## config.mk

```make
export PLATFORM = ihp-sg13g2
export DESIGN_NAME = demux_bit_sequencer
export DESIGN_NICKNAME = d
export VERILOG_FILES = /design/src/rtl/demux_bit_sequencer.sv
export SDC_FILE = /design/constraint.sdc
export NUM_CORES = 1
export LEC_CHECK = 0
export ABC_AREA = 0
export CORE_AREA = 20 20 83 86
export CTS_CLUSTER_SIZE = 4
export DETAILED_ROUTE_END_ITERATION = 10
export DIE_AREA = 0 0 103 106
export DONT_BUFFER_PORTS = 1
export MAX_ROUTING_LAYER = Metal4
export PLACE_DENSITY = 0.74
export RECOVER_POWER = 100
export SETUP_SLACK_MARGIN = 0.1
export SLEW_MARGIN = 20
export SYNTH_ARGS = -nofsm -noshare
export SYNTH_HDL_FRONTEND = slang
export SYNTH_SLANG_ARGS = --single-unit
```

## constraint.sdc

```tcl
create_clock -name clk -period 0.9 [get_ports clk]
set_input_delay 0.045 -clock clk [delete_from_list [all_inputs] [get_ports clk]]
set_output_delay 0.045 -clock clk [all_outputs]
set_load 0.03 [all_outputs]
```

## src/rtl/demux_bit_sequencer.sv

```systemverilog
// Scans a captured 8-bit word onto a 1-to-8 demux, one select index at a time,
// holding each index for DWELL enabled cycles, then pulses done for one cycle.
module demux_bit_sequencer #(
    parameter int DWELL     = 1,
    parameter bit MSB_FIRST = 1'b0
) (
    input  logic       clk,
    input  logic       rst_n,
    input  logic       load_valid,
    output logic       load_ready,
    input  logic [7:0] load_data,
    input  logic       enable,
    output logic       dmx_in,
    output logic [2:0] dmx_sel,
    output logic       bit_valid,
    output logic       busy,
    output logic       done
);

    generate
        if (DWELL < 1 || DWELL > 255) begin : g_bad_dwell
            $error("demux_bit_sequencer: DWELL must be in 1..255");
        end
    endgenerate

    localparam logic [2:0] START_IDX = MSB_FIRST ? 3'd7 : 3'd0;
    localparam logic [2:0] LAST_IDX  = MSB_FIRST ? 3'd0 : 3'd7;
    localparam logic [7:0] DW_LAST   = 8'(DWELL - 1);

    typedef enum logic [1:0] {IDLE, SCAN, DONE} state_t;

    state_t     state, state_n;
    logic [7:0] sreg, sreg_n;
    logic [2:0] idx, idx_n;
    logic [7:0] cnt, cnt_n;

    always_ff @(posedge clk or negedge rst_n) begin
        if (!rst_n) begin
            state <= IDLE;
            sreg  <= 8'h00;
            idx   <= START_IDX;
            cnt   <= 8'h00;
        end else begin
            state <= state_n;
            sreg  <= sreg_n;
            idx   <= idx_n;
            cnt   <= cnt_n;
        end
    end

    always_comb begin
        state_n = state;
        sreg_n  = sreg;
        idx_n   = idx;
        cnt_n   = cnt;
        unique case (state)
            IDLE: begin
                if (load_valid) begin
                    state_n = SCAN;
                    sreg_n  = load_data;
                    idx_n   = START_IDX;
                    cnt_n   = 8'h00;
                end
            end
            SCAN: begin
                if (enable) begin
                    if (cnt == DW_LAST) begin
                        cnt_n = 8'h00;
                        // The final index ends the scan rather than wrapping.
                        if (idx == LAST_IDX) state_n = DONE;
                        else                 idx_n   = MSB_FIRST ? idx - 3'd1 : idx + 3'd1;
                    end else begin
                        cnt_n = cnt + 8'd1;
                    end
                end
            end
            DONE: begin
                state_n = IDLE;
                idx_n   = START_IDX;
            end
            default: state_n = IDLE;
        endcase
    end

    // Outputs are decoded from registered state only.
    assign load_ready = (state == IDLE);
    assign bit_valid  = (state == SCAN);
    assign busy       = (state == SCAN) || (state == DONE);
    assign done       = (state == DONE);
    assign dmx_sel    = (state == SCAN) ? idx : 3'd0;
    assign dmx_in     = (state == SCAN) ? sreg[idx] : 1'b0;

endmodule

```

==> results of run 1 <==
[cell families after synthesis]
group	Yosys count
AO/OA/AOI/OAI	18
XOR/XNOR	4
buffers and inverters	12
flip-flops	21
multiplexers	12
AND/OR/NAND/NOR	43
[layout make-up]
cell class	instances	area (um^2)	area share
clock inverter	3	16.3	0.00556
inverter	9	74.4	0.0253
clock buffer	5	45.4	0.0154
sequential	21	1040	0.353
multi-input combinational	77	943	0.321
timing repair buffer	54	820	0.279
[report_power, final]
group	total [mW]	switching [mW]	internal, mW
clock	0.339	0.218	0.121
sequential	2.00	0.215	1.78
combinational	1.72	0.748	0.968
[layer usage]
metal   GRT usage  part of all wire  vias up
Metal4          0             0.080        0
Metal5          -                 0        -
Metal3     0.0806              0.39       66
Metal2      0.172              0.53      520
Metal1          -                 -      522
[flip-flops by register name, summed over array words and instances, names as in the netlist]
register / flops
cnt: 8
sreg: 8
idx: 3
state: 2
[layout by cell type (no fill, tap or decap)]
cell           instances
a21oi_1                4
a21oi_2                3
a22oi_1                4
and2_1                 2
and2_2                 2
and3_1                 1
and4_1                 1
buf_1                 22
buf_16                 2
buf_2                 10
buf_8                 16
dfrbpq_1              16
dfrbpq_2               5
dlygate4sd3_1          9
inv_1                 10
inv_8                  2
mux2_1                 9
mux2_2                 1
mux4_1                 2
nand2_1                5
nand2_2                2
nand2b_1               1
nand3_1                4
nand4_1                3
nor2_1                 7
nor2_2                 6
nor2b_1                1
nor2b_2                1
nor3_1                 2
nor4_2                 2
o21ai_1                7
or2_2                  1
or3_1                  2
xnor2_1                2
xor2_1                 2
[critical path, stage by stage, from the launching register on]
cell	delay [ns]
dfrbpq_2	0.22
mux2_2	0.17
buf_2	0.09
buf_8	0.07
and4_1	0.14
a22oi_1	0.07
o21ai_1	0.11
[per-stage QoR]
stage,worst slack (ns),util
2_1_floorplan,-0.0417,-
3_3_place_gp,0.0187,0.575
3_5_place_dp,-0.0451,0.575
4_1_cts,-0.0685,0.718
5_1_grt,-0.158,0.778
6_report,-0.110,0.778
[worst paths after layout]
path                               start      end  slack (ns)  cells after the start
worst max-delay path            state[0]   idx[1]       -0.11                      6
worst min-delay path              enable   idx[2]       0.003                      2
worst max register to register  state[0]   idx[1]       -0.11                      6
worst min register to register   sreg[3]  sreg[3]        0.33                      1
max in group asynchronous          rst_n  sreg[4]        0.07                      3
min in group asynchronous          rst_n   cnt[6]        0.59                      2
[timing repair]
action	4_1_cts	5_1_grt
resized for setup	39	25
pin swaps	13	10
setup buffers	12	6
endpoints found under the hold margin	29	1
endpoints found under the setup margin	28	35
==> impl_metrics.csv, run 1 <==
group,metric,value,unit
outcome,status,"finished, violations left",
outcome,failed_checks,"negative setup slack",
die,coreArea,3770,um^2
drt,metal4_length,384,um
clock_tree,clkLatencyLatePin,0.20,ns
setup_path,cp_max_fo,4,
timing,period_share,1.12,
timing,tightest_slew,0.251,ns
clock_tree,cts.sinks,21,
logic_synthesis,synth_top_cell_area_share,0.516,
timing,fin_crit,1.01,ns
logic_synthesis,synth_cells,110,
timing,final.setup.tns,-0.824,ns
drt,wl_metal2,2540,um
drt,drt_iter0_drc,133,
global_route,antenna_found_initial,0,
drt,dr.pass1.iters,4,
die,io_pins,20,
cells_and_area,antennaDiodeCount,0,
die,tap_cells,0,
clock_tree,cts-root-buf,"buf_2",
logic_synthesis,synthTopCellsByArea,"dfrbpq_1 (52%), mux2_1 (8.2%), nor2_1 (4.7%), mux4_1 (3.8%), a21oi_1 (3.2%)",
logic_synthesis,synth_compound_area_frac,0.0855,
drt,dr_wl_metal3,1850,um
timing,whs,0.00327,ns
logic_synthesis,synth_cell_types,27,
timing,slew_violations,0,
drt,drt-wirelength-per-cell,28.3,um
drt,drc,0,
setup_path,critPathRequiredTime,0.97,ns
timing,fanout_violations,0,
cells_and_area,nets,180,
logic_synthesis,yosys.area_share.xor_xnor,0.0291,
power_and_ir_drop,ir_drop,8.15,mV
logic_synthesis,synth_common_cells,"dfrbpq_1 (21), nor2_1 (13), mux2_1 (9)",
global_route,grt_pass1_vias,1032,
clock_tree,numCtsBuffers,5,
clock_tree,tritoncts,"done",
drt,via_per_inst,6.56,
global_route,grt_pass1_wl,6980,um
power_and_ir_drop,p_per_area,1380,nW/um^2
global_route,grt_usage,0.0839,
power_and_ir_drop,p_leak,85.0,nW
timing,slew_headroom,0.900,
drt,drtAntennaViolNets,0,
setup_path,criticalPathCategory,"reg2reg",
timing,hold_viol,0,
logic_synthesis,syn_area,1990,um^2
timing,setup_ws,-0.110,ns
logic_synthesis,synth-simple-area-share,0.190,
logic_synthesis,syn_area_per_cell,18.1,um^2
drt,dr_total_vias,1108,
die,die_w,103,um
timing,fin_worst_skew,0.00748,ns
min_path,hold_path_class,"in2reg",
logic_synthesis,synth-seq-cells,21,
cells_and_area,fin_area,2940,um^2
logic_synthesis,yosysSeqAreaShare,0.516,
clock_tree,htreeDepth,2,
cells_and_area,syn_to_final_growth,47.3,%
clock_tree,cts_hold_buf,9,
clock_tree,clock_path_buffers,2,
cells_and_area,finalNonFillerCells,169,
logic_synthesis,synthFlopType,"dfrbpq_1",
logic_synthesis,synth_fp_nets,122,
die,start_util,0.528,
logic_synthesis,yosysWarnings,1,
placement,portBuffers,0,
logic_synthesis,yosysTopAreaCell,"dfrbpq_1",
global_route,overflow,0,
run,maxCapViolations,0,
die,dieHeight,106,um
timing,rsz0062_at_grt,"true",
global_route,grt_start_max_net_pins,22,
cells_and_area,drive_gt1_frac,0.314,
logic_synthesis,muxShareOfSynthArea,0.130,
power_and_ir_drop,power.total,4.05,mW
die,rows,16,
placement,placed_cell_area,2170,um^2
cells_and_area,fillers,134,
placement,gp_congestion,0.611,
placement,place_inst,131,
setup_path,cp.arrival,1.08,ns
timing,clock.fmax,0.990,GHz
logic_synthesis,synth_most_common_cell,"dfrbpq_1",
clock_tree,cts.clk_slew.worst_paths,0.07,ns
setup_path,critPathLaunchType,"flop",
logic_synthesis,synth_comb_area_leader,"simple AND/OR/NAND/NOR gates",
timing,finalSetupViolCount,23,
placement,dp_hpwl,2800,um
setup_path,crit_path_end_kind,"flop",
die,die_area,10900,um^2
drt,routed_wirelength,4780,um
(Power assumes the default switching activity.)
==> run 2: changes to the inputs <==
Settings changed: CTS_BUF_LIST from default to sg13g2_buf_4 sg13g2_buf_8, REMOVE_ABC_BUFFERS from default to 1.
==> run 2 against run 1 <==
The run still ends with negative setup slack unresolved. Clock-buffer cell count did not move. Register-to-register slack barely moved. Combinational power barely moved. Hold slack improved by 0.092 ns. Final cell count fell by 1.2%. Clock skew rose by 0.0018 ns. Die area did not move. Clock power rose by 32%. First-iteration DRC count fell by 11%. Setup slack got worse by 0.0037 ns. Sequential power barely moved.
==> impl_metrics.csv, run 2 (synthesis gave the netlist of run 1 again) <==
group,metric,value,unit
setup_path,crit_path_end_kind,"flop",
drt,drtAntennaViolNets,0,
power_and_ir_drop,p_leak,86.1,nW
power_and_ir_drop,p_per_area,1450,nW/um^2
timing,clock.fmax,0.986,GHz
timing,setup_ws,-0.114,ns
drt,drt_iter0_drc,118,
clock_tree,clock_path_buffers,2,
outcome,status,"finished, violations left",
timing,fin_crit,1.01,ns
cells_and_area,drive_gt1_frac,0.347,
cells_and_area,syn_to_final_growth,44.9,%
cells_and_area,antennaDiodeCount,0,
drt,via_per_inst,6.83,
drt,metal4_length,498,um
timing,fin_worst_skew,0.00930,ns
cells_and_area,nets,178,
setup_path,reg2reg_slack,-0.11,ns
placement,gp_congestion,0.608,
setup_path,cp_max_fo,3,
timing,finalSetupViolCount,17,
drt,dr_total_vias,1140,
global_route,grt_pass1_wl,7090,um
global_route,grt_start_max_net_pins,22,
min_path,hold_path_class,"in2reg",
global_route,grt_pass1_vias,1105,
die,dieHeight,106,um
outcome,failed_checks,"negative setup slack",
drt,drt-wirelength-per-cell,31.1,um
timing,tightest_slew,0.207,ns
die,io_pins,20,
placement,dp_hpwl,2630,um
cells_and_area,fin_area,2890,um^2
die,die_w,103,um
setup_path,critPathRequiredTime,0.95,ns
drt,drc,0,
global_route,antenna_found_initial,0,
cells_and_area,reg_top3,"cnt (8), sreg (8), idx (3)",
global_route,overflow,0,
drt,routed_wirelength,5200,um
clock_tree,cts.clk_slew.worst_paths,0.05,ns
setup_path,slowest_delay,0.21,ns
timing,slew_headroom,0.918,
timing,period_share,1.13,
setup_path,cp.arrival,1.07,ns
clock_tree,numCtsBuffers,5,
setup_path,critPathLaunchType,"flop",
placement,portBuffers,0,
die,coreArea,3770,um^2
drt,wl_metal2,2570,um
run,maxCapViolations,0,
timing,slew_violations,0,
global_route,grt_usage,0.0838,
die,die_area,10900,um^2
drt,dr.pass1.iters,4,
cells_and_area,layout_commonest_cell,"buf_1",
cells_and_area,fillers,136,
clock_tree,tritoncts,"done",
timing,hold_viol,0,
cells_and_area,multiInputGateArea,958,um^2
cells_and_area,layout.area.seq,1040,um^2
cells_and_area,final_cell_mix,"buf_1 (17), dfrbpq_1 (16), buf_8 (13)",
timing,fanout_violations,0,
clock_tree,cts-root-buf,"buf_4",
die,tap_cells,0,
power_and_ir_drop,ir_drop,9.43,mV
placement,placed_cell_area,2150,um^2
clock_tree,cts.sinks,21,
clock_tree,htreeDepth,2,
power_and_ir_drop,power.total,4.18,mW
die,rows,16,
timing,rsz0062_at_grt,"true",
setup_path,path_cells,"nor4_2, and2_1, nand3_1, o21ai_1",
setup_path,critical-path-slowest-cell,"dfrbpq_2",
drt,dr_wl_metal3,2120,um
clock_tree,clkLatencyLatePin,0.19,ns
die,start_util,0.528,
setup_path,criticalPathCategory,"reg2reg",
-- run 2: final timing paths --
path	startpoint	cells after the start	end
hold reg to reg	sreg[6]	1	sreg[6]
setup / recovery	cnt[2]	4	idx[2]
hold / removal	enable	3	state[0]
min in group asynchronous	rst_n	2	cnt[2]
max in group asynchronous	rst_n	4	state[0]
setup reg to reg	cnt[2]	4	idx[2]
-- run 2: worst max-delay path, delay by kind of cell, from the launching register on --
family	cells	cell delay, ns
AND/OR/NAND/NOR	3	0.52
flip-flops	1	0.21
AO/OA/AOI/OAI	1	0.15
-- run 2: layout make-up --
class | instances | share of cell area
clock buffer | 5 | 0.0251
clock inverter | 3 | 0.00565
inverter | 9 | 0.0195
multi-input combinational | 77 | 0.331
sequential | 21 | 0.359
timing repair buffer | 52 | 0.259
-- run 2: per-stage QoR --
step	utilization	cells	hold slack [ns]	setup TNS, ns	setup WS [ns]
after detailed placement	0.570	133	0.156	-0.0991	-0.0262
after global placement	0.570	133	0.155	-0.0447	-0.0174
final	0.766	167	0.0949	-0.823	-0.114
after floorplan	-	107	0.142	-2.30	-0.214
after global routing	0.766	167	0.0902	-1.59	-0.148
after CTS	0.730	162	0.0660	-0.0592	-0.0255
-- run 2: timing repair --
action / in CTS / in global routing
setup buffers: 11 / 2
hold endpoints to repair: 30 / 0
gates resized for setup: 52 / 25
pin swaps: 12 / 14
setup endpoints to repair: 27 / 44
hold buffers: 10 / 0
-- run 2: power by group --
group          switching [mW]  total (mW)  internal, mW
logic                   0.806        1.72         0.910
clock network           0.233       0.448         0.215
registers               0.221        2.02          1.80
total                    1.26        4.18          2.92
-- run 2: metal layers --
metal / part of all wire / track usage
Metal2: 0.50 / 0.154
Metal3: 0.41 / 0.0882
Metal4: 0.096 / 0.00690
Metal5: 0 / -
==> run 3: changes to the inputs <==
Settings changed: CTS_BUF_LIST sg13g2_buf_4 sg13g2_buf_8 to sg13g2_buf_8, PLACE_DENSITY 0.74 to 0.71, SLEW_MARGIN 20 to 0.
Clock period 0.9 ns to 1 ns, I/O delays scaled along.
==> run 3 against run 2 <==
The run now ends clean. Hold slack got worse by 0.088 ns. Global-route usage down 2.0 points. Non-clock buffer count is 31 lower. Critical path depth increased by 2. First-iteration DRC count down 34%. Power decreased by 18%. Die area is the same. Clock-buffer cell count stayed put. Critical path type unchanged.
==> impl_metrics.csv, run 3 (synthesis gave the netlist of run 1 again) <==
group,metric,value,unit
clock_tree,htreeDepth,2,
setup_path,crit_path_end_kind,"flop",
cells_and_area,syn_to_final_growth,16.7,%
power_and_ir_drop,combPwrFrac,0.294,
drt,dr_total_vias,882,
die,io_pins,20,
timing,period_share,0.991,
clock_tree,tritoncts,"done",
run,maxCapViolations,0,
cells_and_area,reg_top3,"cnt (8), sreg (8), idx (3)",
placement,gp_congestion,0.587,
timing,slew_headroom,0.928,
clock_tree,numCtsBuffers,5,
drt,dr.pass1.iters,4,
drt,drt_iter0_drc,78,
setup_path,rr_worst_depth,6,
die,tap_cells,0,
timing,fin_worst_skew,0.00223,ns
setup_path,cp_max_fo,5,
clock_tree,clock_path_buffers,2,
die,rows,16,
die,dieHeight,106,um
cells_and_area,final_cell_mix,"dfrbpq_1 (15), buf_1 (15), nor2_1 (13)",
clock_tree,cts.sinks,21,
power_and_ir_drop,ir_drop,12.3,mV
timing,rsz0062_at_grt,"true",
die,start_util,0.528,
outcome,status,"finished clean",
setup_path,critPathLaunchType,"flop",
placement,portBuffers,0,
cells_and_area,finalNonFillerCells,136,
cells_and_area,drive_gt1_frac,0.213,
clock_tree,clkLatencyLatePin,0.14,ns
clock_tree,cts-root-buf,"buf_8",
power_and_ir_drop,p_clk_frac,0.173,
global_route,antenna_found_initial,0,
setup_path,critPathRequiredTime,1.01,ns
cells_and_area,nets,147,
die,coreArea,3770,um^2
drt,routed_wirelength,3600,um
power_and_ir_drop,p_leak,108,nW
drt,drt-wirelength-per-cell,26.5,um
timing,clock.fmax,1.01,GHz
global_route,grt_usage,0.0636,
power_and_ir_drop,power.total,3.41,mW
timing,slew_violations,0,
min_path,hold_path_class,"in2async",
global_route,grt_pass1_wl,5190,um
power_and_ir_drop,power_frac_seq,0.533,
timing,hold_viol,0,
timing,finalSetupViolCount,0,
setup_path,criticalPathCategory,"reg2reg",
drt,drc,0,
setup_path,cp.arrival,1.00,ns
die,die_area,10900,um^2
timing,fanout_violations,0,
global_route,overflow,0,
power_and_ir_drop,p_int,2.51,mW
timing,final.setup.tns,0,ns
drt,drtAntennaViolNets,0,
placement,place_inst,123,
global_route,grt_start_max_net_pins,22,
placement,dp_hpwl,2470,um
global_route,grt_pass1_vias,873,
clock_tree,cts_hold_buf,0,
power_and_ir_drop,p_per_area,1470,nW/um^2
timing,tightest_slew,0.181,ns
power_and_ir_drop,swShare,0.263,
cells_and_area,antennaDiodeCount,0,
drt,via_per_inst,6.49,
die,die_w,103,um
power_and_ir_drop,switchingPower,899,uW
timing,fin_crit,0.991,ns
clock_tree,cts.clk_slew.worst_paths,0.03,ns
[run 3: final timing paths]
check                             start  endpoint  slack (ns)
setup reg to reg               state[0]    idx[1]       0.009
hold / removal                    rst_n    cnt[3]       0.007
hold reg to reg                 sreg[5]   sreg[5]        0.32
max in group asynchronous         rst_n   sreg[3]        0.97
setup / recovery               state[0]    idx[1]       0.009
min in group clk           load_data[7]   sreg[7]        0.04
[run 3: layout make-up]
| class | count | area (um^2) |
|---|---|---|
| fill | 181 | 1450 |
| sequential | 21 | 1040 |
| multi-input combinational | 77 | 911 |
| timing repair buffer | 21 | 189 |
| clock buffer | 5 | 118 |
| inverter | 9 | 52.6 |
| clock inverter | 3 | 16.3 |
[run 3: repair_timing]
item / CTS / global route
pin swaps: 3 / 4
setup endpoints to repair: 13 / 24
setup buffers: 4 / 1
gates resized for setup: 10 / 12
[run 3: per-stage QoR]
stage	utilization	setup slack, ns	instance area [um^2]	hold slack (ns)
after global routing	0.616	-0.0266	2330	0.00267
after CTS	0.601	0.0740	2270	0.00844
after global placement	0.547	0.0775	2060	0.158
final	0.616	0.00914	2330	0.00680
after floorplan	-	-0.114	1950	0.147
after detailed placement	0.547	0.0408	2060	0.158
[run 3: power by group through the flow]
stage          clock network (mW)  logic [mW]  registers, mW
6_report                    0.589        1.00           1.82
2_1_floorplan                   0       0.703           1.75
5_1_grt                     0.632        1.09           1.86
3_3_place_gp                    0       0.881           1.79
3_5_place_dp                    0       0.896           1.80
4_1_cts                     0.600       0.952           1.81
[run 3: critical path: stages, from the launching register on]
cell	delay, ns
dfrbpq_2	0.19
mux2_2	0.18
buf_2	0.10
buf_8	0.07
and4_1	0.15
a22oi_1	0.07
o21ai_1	0.10
[run 3: metal layers]
metal   wire [um]  track usage  part of all wire  vias to the layer above
Metal1          -            -                 -                      455
Metal2       1960        0.122              0.54                      396
Metal3       1410       0.0675              0.39                       31
Metal4        230            0             0.064                        0
Metal5          0            -                 0                        -
